### src/rtl/v_pipe_update_arb.sv
// Round-robin arbiter that drains N per-port request FIFOs onto a single registered,
// un-backpressured update bus, one update per cycle, with a stall to freeze issue.

package v_pkg;
  typedef logic [7:0]  id_t;
  typedef logic [1:0]  cmd_t;
  typedef logic [15:0] key_t;
  typedef logic [7:0]  size_t;
endpackage

module v_pipe_update_arb #(
  parameter int unsigned PORTS_N    = 4,
  parameter int unsigned FIFO_DEPTH = 4
) (
  input  logic                        clk,
  input  logic                        arst_n,
  input  logic         [PORTS_N-1:0]  i_req_vld,
  output logic         [PORTS_N-1:0]  o_req_rdy,
  input  v_pkg::id_t   [PORTS_N-1:0]  i_req_prod_id,
  input  v_pkg::cmd_t  [PORTS_N-1:0]  i_req_cmd,
  input  v_pkg::key_t  [PORTS_N-1:0]  i_req_key,
  input  v_pkg::size_t [PORTS_N-1:0]  i_req_size,
  input  logic                        i_stall,
  output logic                        o_upd_vld_r,
  output v_pkg::id_t                  o_upd_prod_id_r,
  output v_pkg::cmd_t                 o_upd_cmd_r,
  output v_pkg::key_t                 o_upd_key_r,
  output v_pkg::size_t                o_upd_size_r,
  output logic         [PORTS_N-1:0]  o_port_ne_r,
  output logic                        o_busy
);

  localparam int unsigned AW = $clog2(FIFO_DEPTH);
  localparam int unsigned PW = (PORTS_N > 1) ? $clog2(PORTS_N) : 1;

  typedef struct packed {
    v_pkg::id_t   prod_id;
    v_pkg::cmd_t  cmd;
    v_pkg::key_t  key;
    v_pkg::size_t size;
  } entry_t;

  typedef logic [AW:0] ptr_t;

  entry_t             mem_q    [PORTS_N][FIFO_DEPTH];
  ptr_t               wr_ptr_q [PORTS_N];
  ptr_t               rd_ptr_q [PORTS_N];
  logic [PORTS_N-1:0] full;
  logic [PORTS_N-1:0] empty;
  logic [PORTS_N-1:0] push;
  logic [PORTS_N-1:0] pop;
  logic [PW-1:0]      rr_q;
  logic [PW-1:0]      rr_d;
  logic [PW-1:0]      gnt_idx;
  logic               gnt_vld;
  entry_t             head;

  // Full and empty come from registered pointers only, so ready never depends on a pop.
  always_comb begin
    for (int unsigned p = 0; p < PORTS_N; p++) begin
      full[p]  = (wr_ptr_q[p] ^ rd_ptr_q[p]) == {1'b1, {AW{1'b0}}};
      empty[p] = (wr_ptr_q[p] == rd_ptr_q[p]);
      push[p]  = i_req_vld[p] & ~full[p];
    end
  end

  assign o_req_rdy   = ~full;
  assign o_port_ne_r = ~empty;
  assign o_busy      = (|o_port_ne_r) | o_upd_vld_r;

  always_ff @(posedge clk or negedge arst_n) begin
    if (!arst_n) begin
      for (int unsigned p = 0; p < PORTS_N; p++) begin
        wr_ptr_q[p] <= '0;
        rd_ptr_q[p] <= '0;
      end
    end else begin
      for (int unsigned p = 0; p < PORTS_N; p++) begin
        if (push[p]) wr_ptr_q[p] <= wr_ptr_q[p] + ptr_t'(1);
        if (pop[p])  rd_ptr_q[p] <= rd_ptr_q[p] + ptr_t'(1);
      end
    end
  end

  // Storage needs no reset: pointers alone define which entries are live.
  always_ff @(posedge clk) begin
    for (int unsigned p = 0; p < PORTS_N; p++) begin
      if (push[p]) begin
        mem_q[p][wr_ptr_q[p][AW-1:0]] <= '{prod_id: i_req_prod_id[p], cmd: i_req_cmd[p],
                                          key: i_req_key[p], size: i_req_size[p]};
      end
    end
  end

  // First non-empty port at or after the round-robin pointer.
  always_comb begin
    int unsigned idx;
    idx     = 0;
    gnt_vld = 1'b0;
    gnt_idx = '0;
    for (int unsigned i = 0; i < PORTS_N; i++) begin
      idx = (32'(rr_q) + i) % PORTS_N;
      if (!gnt_vld && !empty[PW'(idx)]) begin
        gnt_vld = 1'b1;
        gnt_idx = PW'(idx);
      end
    end
    if (i_stall) gnt_vld = 1'b0;
  end

  always_comb begin
    pop  = '0;
    rr_d = rr_q;
    if (gnt_vld) begin
      pop[gnt_idx] = 1'b1;
      rr_d = (gnt_idx == PW'(PORTS_N - 1)) ? '0 : gnt_idx + PW'(1);
    end
  end

  assign head = mem_q[gnt_idx][rd_ptr_q[gnt_idx][AW-1:0]];

  always_ff @(posedge clk or negedge arst_n) begin
    if (!arst_n) begin
      rr_q            <= '0;
      o_upd_vld_r     <= 1'b0;
      o_upd_prod_id_r <= '0;
      o_upd_cmd_r     <= '0;
      o_upd_key_r     <= '0;
      o_upd_size_r    <= '0;
    end else begin
      rr_q        <= rr_d;
      o_upd_vld_r <= gnt_vld;
      if (gnt_vld) begin
        o_upd_prod_id_r <= head.prod_id;
        o_upd_cmd_r     <= head.cmd;
        o_upd_key_r     <= head.key;
        o_upd_size_r    <= head.size;
      end
    end
  end

endmodule

### config.mk
export PLATFORM = ihp-sg13g2
export DESIGN_NAME = v_pipe_update_arb
export DESIGN_NICKNAME = d
export VERILOG_FILES = /design/src/rtl/v_pipe_update_arb.sv
export SDC_FILE = /design/constraint.sdc
export NUM_CORES = 1
export LEC_CHECK = 0
export BUFFER_PORTS_ARGS = -buffer_cell sg13g2_buf_2
export CAP_MARGIN = 5
export CORE_AREA = 24 24 471 474
export CTS_CLUSTER_SIZE = 5
export DETAILED_ROUTE_END_ITERATION = 8
export DIE_AREA = 0 0 495 498
export GPL_ROUTABILITY_DRIVEN = 1
export GPL_TIMING_DRIVEN = 0
export SLEW_MARGIN = 10
export SYNTH_ARGS = -nofsm -noshare
export SYNTH_HDL_FRONTEND = slang
export SYNTH_SLANG_ARGS = --single-unit
### constraint.sdc
create_clock -name clk -period 3 [get_ports clk]
set_input_delay 0.45 -clock clk [delete_from_list [all_inputs] [get_ports clk]]
set_output_delay 0.45 -clock clk [all_outputs]
set_load 0.01 [all_outputs]
==> results of run 1 <==
-- worst max-delay path: stages (launching register included) --
cell	delay, ps
dfrbpq_1	170
buf_4	110
xor2_1	130
nor3_2	150
buf_4	130
buf_2	120
nand2_1	70
a221oi_1	160
buf_1	140
buf_4	140
buf_2	200
buf_4	160
buf_2	180
buf_2	210
buf_1	290
a22oi_1	140
nand4_1	80
nand3_1	100
nand3_1	60
-- logic make-up after synthesis --
| kind of cell | after synthesis | share of synthesized area, % |
|---|---|---|
| other | 1 | 0.0146 |
| xor gates and xnor gates | 37 | 1.08 |
| buffers and inverters | 212 | 4.11 |
| AOI/OAI and AO/OA | 233 | 5.37 |
| and+or+nand+nor | 414 | 7.27 |
| DFF | 605 | 59.7 |
| muxes | 603 | 22.4 |
-- timing repair --
action / CTS / global route
setup buffers: 0 / 4
gates resized for setup: 26 / 22
cloned: 0 / 0
hold buffers: 0 / 0
pin swaps: 0 / 1
setup endpoints to repair: 33 / 32
-- how the worst min path moves through the flow --
stage	start	end	slack, ps
2_1_floorplan	rd_ptr_q[8]$_DFFE_PN0P_	rd_ptr_q[8]$_DFFE_PN0P_	270
3_3_place_gp	o_upd_key_r[8]$_DFFE_PN0P_	o_upd_key_r[8]$_DFFE_PN0P_	270
3_5_place_dp	o_upd_prod_id_r[0]$_DFFE_PN0P_	o_upd_prod_id_r[0]$_DFFE_PN0P_	270
4_1_cts	i_req_vld[2]	wr_ptr_q[3]$_DFFE_PN0P_	210
5_1_grt	i_req_key[26]	mem_q[1][52]$_DFFE_PP_	190
6_report	i_req_vld[1]	wr_ptr_q[6]$_DFFE_PN0P_	260
-- layer usage --
| layer | part of all wire (%) | wire [um] | vias up |
|---|---|---|---|
| Metal1 | - | - | 9756 |
| Metal2 | 46 | 77300 | 9845 |
| Metal3 | 47 | 78200 | 925 |
| Metal4 | 6.8 | 11400 | 38 |
| Metal5 | 0.31 | 521 | - |
-- metrics by stage --
| step | TNS [ps] | instances | util (%) | setup slack, ps | cell area, um^2 |
|---|---|---|---|---|---|
| 2_1_floorplan | 0 | 2648 | - | 1100 | 53600 |
| 3_3_place_gp | 0 | 2834 | 27.7 | 363 | 55200 |
| 3_5_place_dp | -10890 | 2977 | 28.2 | -572 | 56300 |
| 4_1_cts | 0 | 3154 | 32.3 | 14.1 | 64400 |
| 5_1_grt | 0 | 3158 | 32.4 | 4.71 | 64500 |
| 6_report | 0 | 3158 | 32.4 | 130 | 64500 |
-- placed cells by master (no fill, tap or decap), drive strengths merged, types with 10 or more instances in the layout --
cell type / netlist / routed
dfrbpq: 605 / 605
o21ai: 31 / 31
nand3: 105 / 105
nor3: 13 / 13
nand3b: 10 / 10
inv: 27 / 27
and2: 25 / 25
nor2: 17 / 17
buf: 185 / 695
a221oi: 55 / 55
xor2: 13 / 13
mux2: 594 / 594
tiehi: 1 / 544
nand4: 57 / 57
nand2: 170 / 170
a22oi: 139 / 139
xnor2: 24 / 24
-- cell type report --
type | instances | area, um^2
tie | 544 | 3950
sequential | 605 | 29600
timing repair buffer | 333 | 2880
clock buffer | 177 | 8030
fill | 12500 | 135000
buffer | 185 | 1880
multi-input combinational | 1287 | 17900
inverter | 27 | 169
-- sequential cells by signal (all words and copies together) (netlist names) --
name             cells
rd_ptr_q            12
o_upd_vld_r          1
o_upd_prod_id_r      8
o_upd_key_r         16
mem_q              544
wr_ptr_q            12
o_upd_cmd_r          2
o_upd_size_r         8
rr_q                 2
-- synthesized netlist by cell type, drive strengths merged (10+ instances only) --
library cell	count
xnor2	24
o21ai	31
a221oi	55
xor2	13
a22oi	139
nor2	17
inv	27
nand2	170
nand3	105
nand4	57
and2	25
nor3	13
mux2	594
buf	185
nand3b	10
dfrbpq	605
==> flow_summary.yaml, run 1 <==
status:
  status: "finished, violations left"
  violations: "max-fanout violations"
die:
  dieArea_um2: 247000
  boundaryPins: 187
  tap_cells: 0
  die_y_um: 498
  dieWidth_um: 495
  coreArea_um2: 199000
  rows: 118
  start_util_pct: 24.9
timing:
  drv_fanout: 1
  worst_pin_slew_ps: 579
  hold_viol_final: 0
  post-route-min-period_ps: 2870
  setup_viol: 0
  rsz0062_at_grt: "false"
  fin_crit_sh_pct: 95.7
  max_slew_margin_pct: 76.9
  slew_violations: 0
  worst_hold_slack_ps: 255
  skew_ps: 15.8
  max_freq_mhz: 348
job:
  drv_cap: 0
grt:
  grt_util_metal4_pct: 1.14
  grt_antenna_before_repair: 3
  use_metal3_pct: 14.7
  grt_overflow: 0
  grt_max_degree: 17
  grt_pass1_vias: 20900
  grt.metal2_usage_pct: 19.0
  grt_pass1_wl_mm: 219
  busiest_layer: "Metal2"
  track_usage_pct: 8.60
yosys:
  synthCells: 2105
  synth_flop_cell: "dfrbpq_1"
  yosys.cell_types.count: 34
  syn_area_um2: 49600
  yosys.area.top_type_share_pct: 59.7
  yosys.area.top_type: "dfrbpq_1"
  synth_area_leaders: "dfrbpq_1 (60%), mux2_1 (22%), a22oi_1 (3.0%), nand2_1 (2.5%), nand3_1 (1.9%)"
  yosysSeqAreaShare_pct: 59.7
  ys_ff_latch: 605
  syn_avg_cell_area_um2: 23.6
  yosys_warnings: 1
worst_setup_path:
  reg2reg_depth: 18
  cp-endpoint: "o_upd_key_r[5]$_DFFE_PN0P_"
  startpoint: "wr_ptr_q[4]$_DFFE_PN0P_"
  crit_path_start_kind: "flop"
  worst_setup_path_end_kind: "flop"
  reg2reg_to: "o_upd_key_r[5]$_DFFE_PN0P_"
  reg2reg_from: "wr_ptr_q[4]$_DFFE_PN0P_"
  crit_path_max_fanout: 8
  rrSetupSlack_ps: 130
  critPathKind: "reg2reg"
  crit_arrival_ps: 3150
  critPathRequiredTime_ps: 3280
final_layout:
  antenna_cells: 0
  syn_to_final_growth_pct: 30.0
  drive_gt1_share_pct: 15.9
  finish.net_count: 3296
clock_network:
  htreeDepth: 5
  cts-root-buf: "buf_16"
  clk_pin_slew_ps: 20
  cts_tree: "done"
  clock_latency_ps: 400
  cts_buffer_depth: 4
  cts_sinks: 605
  numCtsBuffers: 170
route:
  wire_per_inst_um: 53.0
  vias: 20600
  detail-route-antenna-nets: 0
  drt_wl_total_mm: 167
  vias_per_cell: 6.51
  drc: 0
  drt_iter0_drc: 1759
  drt_pass1_iterations: 5
worst_hold_path:
  hold_path_class: "in2reg"
  hold_depth: 3
place:
  port_buffers: 186
  hpwl_mm: 131
  gp_congestion: 0.489
Power of run 1 is left out: the tool's default activity adds up to more than one toggle a clock period on the data nets, which glitch-free logic cannot reach.
==> run 2: changes to the inputs <==
Clock period 3 ns to 3.1 ns, I/O delays scaled along.
==> run 2 against run 1 <==
The flow still finishes with violations (max-fanout violations). Critical path depth did not move. Die area unchanged. Non-clock buffer count fell by 4. Routed wire length hardly changed. Core utilization barely moved. Cell area down 0.13%. Hold slack improved by 21 ps. Sequential share of layout area grew 0.060 points. Cell count decreased by 0.13%. Via count barely moved. Critical path type unchanged.
==> flow_summary.yaml, run 2 (synthesis gave the netlist of run 1 again) <==
final_layout:
  fillers: 12500
  final_util_pct: 32.3
  design_area_um2: 64400
  syn_to_final_growth_pct: 29.8
  drive_gt1_share_pct: 15.6
  layout_common_cells: "dfrbpq_1 (605), mux2_1 (594), tiehi (544)"
  largest_reg_flops: 544
  finish.net_count: 3292
  layout_commonest_cell: "dfrbpq_1"
  antenna_cells: 0
worst_setup_path:
  path_delay_family: "buffers and inverters"
  rrSetupSlack_ps: 100
  slowest_delay_ps: 340
  crit_arrival_ps: 3280
  crit_top_cell: "buf_4"
  cpMaxStageDelayCell: "buf_1"
  crit_path_max_fanout: 8
  critPathKind: "reg2reg"
  cp_cell_sequence: "buf_4 -> xor2_1 -> nor3_2 -> buf_4 -> buf_1 -> nand2_1 -> a221oi_1 -> buf_1 -> buf_4 -> buf_2 -> buf_4 -> buf_2 -> buf_2 -> buf_1 -> a22oi_1 -> nand3_1 -> nand3_1 -> nand3_1"
  crit_path_start_kind: "flop"
  reg2reg_depth: 18
  reg2reg_to: "o_upd_key_r[10]$_DFFE_PN0P_"
  reg2reg_from: "wr_ptr_q[4]$_DFFE_PN0P_"
  worst_setup_path_end_kind: "flop"
  cp_num_buf_inv: 10
  critPathRequiredTime_ps: 3380
place:
  place_ws_ps: -472
  gp_congestion: 0.489
  post_dp_cell_area_um2: 56300
  hpwl_mm: 131
  port_buffers: 186
clock_network:
  clk_pin_slew_ps: 20
  cts_buffer_depth: 4
  htreeDepth: 5
  cts-root-buf: "buf_16"
  numCtsBuffers: 170
  ctsHoldBuffers: 0
  clock_latency_ps: 410
  cts_tree: "done"
  cts_sinks: 605
timing:
  max_freq_mhz: 333
  slew_violations: 0
  layout_setup_ws_ps: 101
  drv_fanout: 1
  hold_viol_final: 0
  worst_pin_slew_ps: 600
  max_slew_margin_pct: 76.1
  fin_crit_sh_pct: 96.7
  worst_hold_slack_ps: 276
  post-route-min-period_ps: 3000
  skew_ps: 19.2
  setup_viol: 0
route:
  metal2_length_mm: 77.5
  drt_pass1_iterations: 5
  drc: 0
  drt_iter0_drc: 1683
  wire_per_inst_um: 53.0
  vias_per_cell: 6.52
  drt_wl_total_mm: 167
  wl_metal3_mm: 78.0
  vias: 20600
  detail-route-antenna-nets: 0
  wl_metal4_mm: 11.1
die:
  boundaryPins: 187
  dieArea_um2: 247000
  die_y_um: 498
  rows: 118
  dieWidth_um: 495
  coreArea_um2: 199000
  start_util_pct: 24.9
  tap_cells: 0
status:
  violations: "max-fanout violations"
  status: "finished, violations left"
grt:
  grt_pass1_wl_mm: 219
  track_usage_pct: 8.59
  grt_overflow: 0
  grt_max_degree: 17
  grt_util_metal4_pct: 1.13
  grt_pass1_vias: 20800
  grt_antenna_before_repair: 3
  busiest_layer: "Metal2"
  use_metal3_pct: 14.7
  grt.metal2_usage_pct: 18.9
worst_hold_path:
  hold_depth: 3
  holdPathEnd: "wr_ptr_q[6]$_DFFE_PN0P_"
  hold_path_class: "in2reg"
  hold_start: "i_req_vld[1]"
job:
  drv_cap: 0
[run 2: area by class of cell]
| cell class | instances | area [um^2] | share of cell area, % |
|---|---|---|---|
| inverters | 27 | 169 | 0.262 |
| plain buffers | 185 | 1880 | 2.92 |
| multi-input cells | 1287 | 17900 | 27.9 |
| flip-flops and latches | 605 | 29600 | 46.0 |
| tie cells | 544 | 3950 | 6.13 |
| repair buffers | 329 | 2800 | 4.35 |
| clock buffers | 177 | 8030 | 12.5 |
[run 2: how the worst max path moves through the flow]
| stage | startpoint | endpoint | slack [ps] | cells past startpoint |
|---|---|---|---|---|
| final | wr_ptr_q[4]$_DFFE_PN0P_ | o_upd_key_r[10]$_DFFE_PN0P_ | 100 | 18 |
| after global routing | wr_ptr_q[4]$_DFFE_PN0P_ | o_upd_size_r[2]$_DFFE_PN0P_ | -2 | 19 |
| after CTS | wr_ptr_q[4]$_DFFE_PN0P_ | o_upd_key_r[10]$_DFFE_PN0P_ | 20 | 18 |
| after detailed placement | rd_ptr_q[10]$_DFFE_PN0P_ | o_upd_key_r[3]$_DFFE_PN0P_ | -470 | 21 |
| after global placement | wr_ptr_q[3]$_DFFE_PN0P_ | o_upd_key_r[2]$_DFFE_PN0P_ | 460 | 12 |
| after floorplan | wr_ptr_q[10]$_DFFE_PN0P_ | o_upd_size_r[3]$_DFFE_PN0P_ | 1200 | 16 |
[run 2: routing by layer]
metal / vias to the layer above / part of all wire, %
Metal3: 953 / 47
Metal2: 9823 / 46
Metal4: 37 / 6.6
Metal1: 9753 / -
Metal5: - / 0.37
[run 2: worst reg2reg max path: stages, from the launching register on]
cell and delay [ps]:
dfrbpq_1 170, buf_4 110, xor2_1 130, nor3_2 150, buf_4 130, buf_1 160
nand2_1 90, a221oi_1 160, buf_1 140, buf_4 140, buf_2 190, buf_4 160
buf_2 190, buf_2 210, buf_1 340, a22oi_1 180, nand3_1 70, nand3_1 100
nand3_1 60
[run 2: timing repair]
action                                 4_1_cts  5_1_grt
setup endpoints to repair                   32       28
gates resized for setup                     19       15
setup buffers                                0        0
endpoints found under the hold margin        0        0
gates cloned                                 0        0
[run 2: per-stage QoR]
| step | setup TNS (ps) | std cells |
|---|---|---|
| CTS | 0 | 3154 |
| finish | 0 | 3154 |
| floorplan | 0 | 2648 |
| detailed placement | -7600 | 2977 |
| global placement | 0 | 2834 |
| global route | -1.56 | 3154 |
Power of run 2 is left out for the same reason.
==> run 3: changes to the inputs <==
Settings changed: CELL_PAD_IN_SITES_DETAIL_PLACEMENT set to 1, CELL_PAD_IN_SITES_GLOBAL_PLACEMENT set to 2, PLACE_DENSITY_LB_ADDON set to 0.1.
==> run 3 against run 2 <==
The flow still finishes with violations (max-fanout violations). Via count fell by 1.5%. Flip-flop and latch count unchanged. Cell area rose by 0.32%. Critical path depth is the same. Core utilization increased by 0.10 points. Die area unchanged. Hold slack got worse by 9.5 ps. Routed wire length is 19% higher.
==> flow_summary.yaml, run 3 (synthesis gave the netlist of run 1 again) <==
die:
  dieWidth_um: 495
  start_util_pct: 24.9
  die_y_um: 498
  tap_cells: 0
  rows: 118
  dieArea_um2: 247000
  coreArea_um2: 199000
  boundaryPins: 187
final_layout:
  finalNonFillerCells: 3154
  finish.net_count: 3292
  layout_common_cells: "dfrbpq_1 (605), mux2_1 (594), tiehi (544)"
  drive_gt1_share_pct: 16.5
  antenna_cells: 0
  largest_reg_flops: 544
  syn_to_final_growth_pct: 30.2
  fillers: 13400
  layout_commonest_cell: "dfrbpq_1"
worst_setup_path:
  critPathKind: "reg2reg"
  slowest_delay_ps: 330
  cp_num_buf_inv: 9
  worst_setup_path_end_kind: "flop"
  crit_path_max_fanout: 8
  critPathRequiredTime_ps: 3360
  cp_cell_sequence: "buf_2 -> xor2_1 -> nor3_2 -> buf_4 -> buf_2 -> o21ai_1 -> or2_1 -> buf_2 -> a221oi_1 -> buf_8 -> nor2_2 -> buf_16 -> buf_4 -> buf_8 -> buf_1 -> nand4_1 -> a21oi_1 -> a221oi_1"
  reg2reg_from: "wr_ptr_q[3]$_DFFE_PN0P_"
  rrSetupSlack_ps: 140
  reg2reg_depth: 18
  crit_path_start_kind: "flop"
  cpMaxStageDelayCell: "buf_1"
  reg2reg_to: "o_upd_prod_id_r[4]$_DFFE_PN0P_"
  crit_top_cell: "buf_2"
  crit_arrival_ps: 3220
  path_delay_family: "buffers and inverters"
clock_network:
  cts_setup_buffers: 0
  clock_latency_ps: 410
  htreeDepth: 5
  clk_pin_slew_ps: 20
  cts_sinks: 605
  cts_buffer_depth: 4
  cts-root-buf: "buf_16"
  cts_tree: "done"
  numCtsBuffers: 170
route:
  drt_iter0_drc: 1383
  drt_wl_total_mm: 199
  drc: 0
  vias_per_cell: 6.42
  drt_pass1_iterations: 5
  wire_per_inst_um: 63.0
  detail-route-antenna-nets: 0
  vias: 20200
grt:
  grt.metal2_usage_pct: 23.9
  grt_overflow: 0
  grt_pass1_vias: 21700
  busiest_layer: "Metal2"
  track_usage_pct: 10.3
  grt_util_metal4_pct: 0.450
  grt_max_degree: 17
  grt_antenna_before_repair: 3
  grt_pass1_wl_mm: 255
  use_metal3_pct: 17.4
timing:
  slew_violations: 0
  max_slew_margin_pct: 69.8
  post-route-min-period_ps: 2960
  finalSetupTns_ps: 0
  setup_viol: 0
  worst_pin_slew_ps: 756
  skew_ps: 8.19
  fin_crit_sh_pct: 95.5
  drv_fanout: 1
  max_freq_mhz: 338
  hold_viol_final: 0
job:
  drv_cap: 0
worst_hold_path:
  holdPathEnd: "wr_ptr_q[9]$_DFFE_PN0P_"
  hold_start: "i_req_vld[0]"
  hold_depth: 3
  hold_path_class: "in2reg"
status:
  status: "finished, violations left"
  violations: "max-fanout violations"
place:
  gp_congestion: 0.477
  hpwl_mm: 155
  port_buffers: 186
  dp_cells: 2977
[run 3: cell types whose count changed in the layout (fill, tap and decap cells not counted), moves of 5 or more]
cell and change:
buf_4 +14, buf_1 -25, buf_8 +5, buf_2 +6
[run 3: layout make-up]
cell class | instances | area [um^2] | area share, %
Buffer | 185 | 1920 | 2.97
Tie cell | 544 | 3950 | 6.11
Clock buffer | 177 | 8030 | 12.4
Multi-Input combinational cell | 1287 | 18000 | 27.8
Inverter | 27 | 169 | 0.261
Timing Repair Buffer | 329 | 2960 | 4.58
Sequential cell | 605 | 29600 | 45.9
[run 3: layer usage]
| layer | part of all wire (%) | routed length, um | up-vias |
|---|---|---|---|
| Metal4 | 2.7 | 5370 | 8 |
| Metal3 | 46 | 92100 | 448 |
| Metal2 | 51 | 101000 | 10000 |
| Metal5 | 0.030 | 60 | - |
| Metal1 | - | - | 9771 |
[run 3: per-stage QoR]
stage	cell area (um^2)	setup WS [ps]	util (%)	hold WS, ps
6_report	64600	139	32.4	266
5_1_grt	64600	-11.3	32.4	166
4_1_cts	64500	1.93	32.3	166
3_5_place_dp	56300	-886	28.2	278
3_3_place_gp	55200	134	27.7	276
2_1_floorplan	53600	1200	-	268
[run 3: timing repair]
item | in CTS | in global routing
resized for setup | 50 | 35
hold buffers | 0 | 0
setup endpoints to repair | 40 | 34
pin swaps | 0 | 2
[run 3: worst max path at each step]
stage	start	to	slack (ps)	cells past startpoint
floorplan	wr_ptr_q[10]$_DFFE_PN0P_	o_upd_size_r[3]$_DFFE_PN0P_	1200	16
global placement	rd_ptr_q[10]$_DFFE_PN0P_	o_upd_key_r[2]$_DFFE_PN0P_	130	12
detailed placement	rd_ptr_q[10]$_DFFE_PN0P_	o_upd_key_r[4]$_DFFE_PN0P_	-890	21
CTS	rd_ptr_q[10]$_DFFE_PN0P_	o_upd_key_r[4]$_DFFE_PN0P_	2	21
global route	wr_ptr_q[7]$_DFFE_PN0P_	o_upd_key_r[4]$_DFFE_PN0P_	-10	21
finish	wr_ptr_q[3]$_DFFE_PN0P_	o_upd_prod_id_r[4]$_DFFE_PN0P_	140	18
[run 3: tightest hold or removal path: stages]
cell	delay [ps]
buf_2	60
nand2_1	50
xnor2_1	60
Power of run 3 is left out for the same reason.
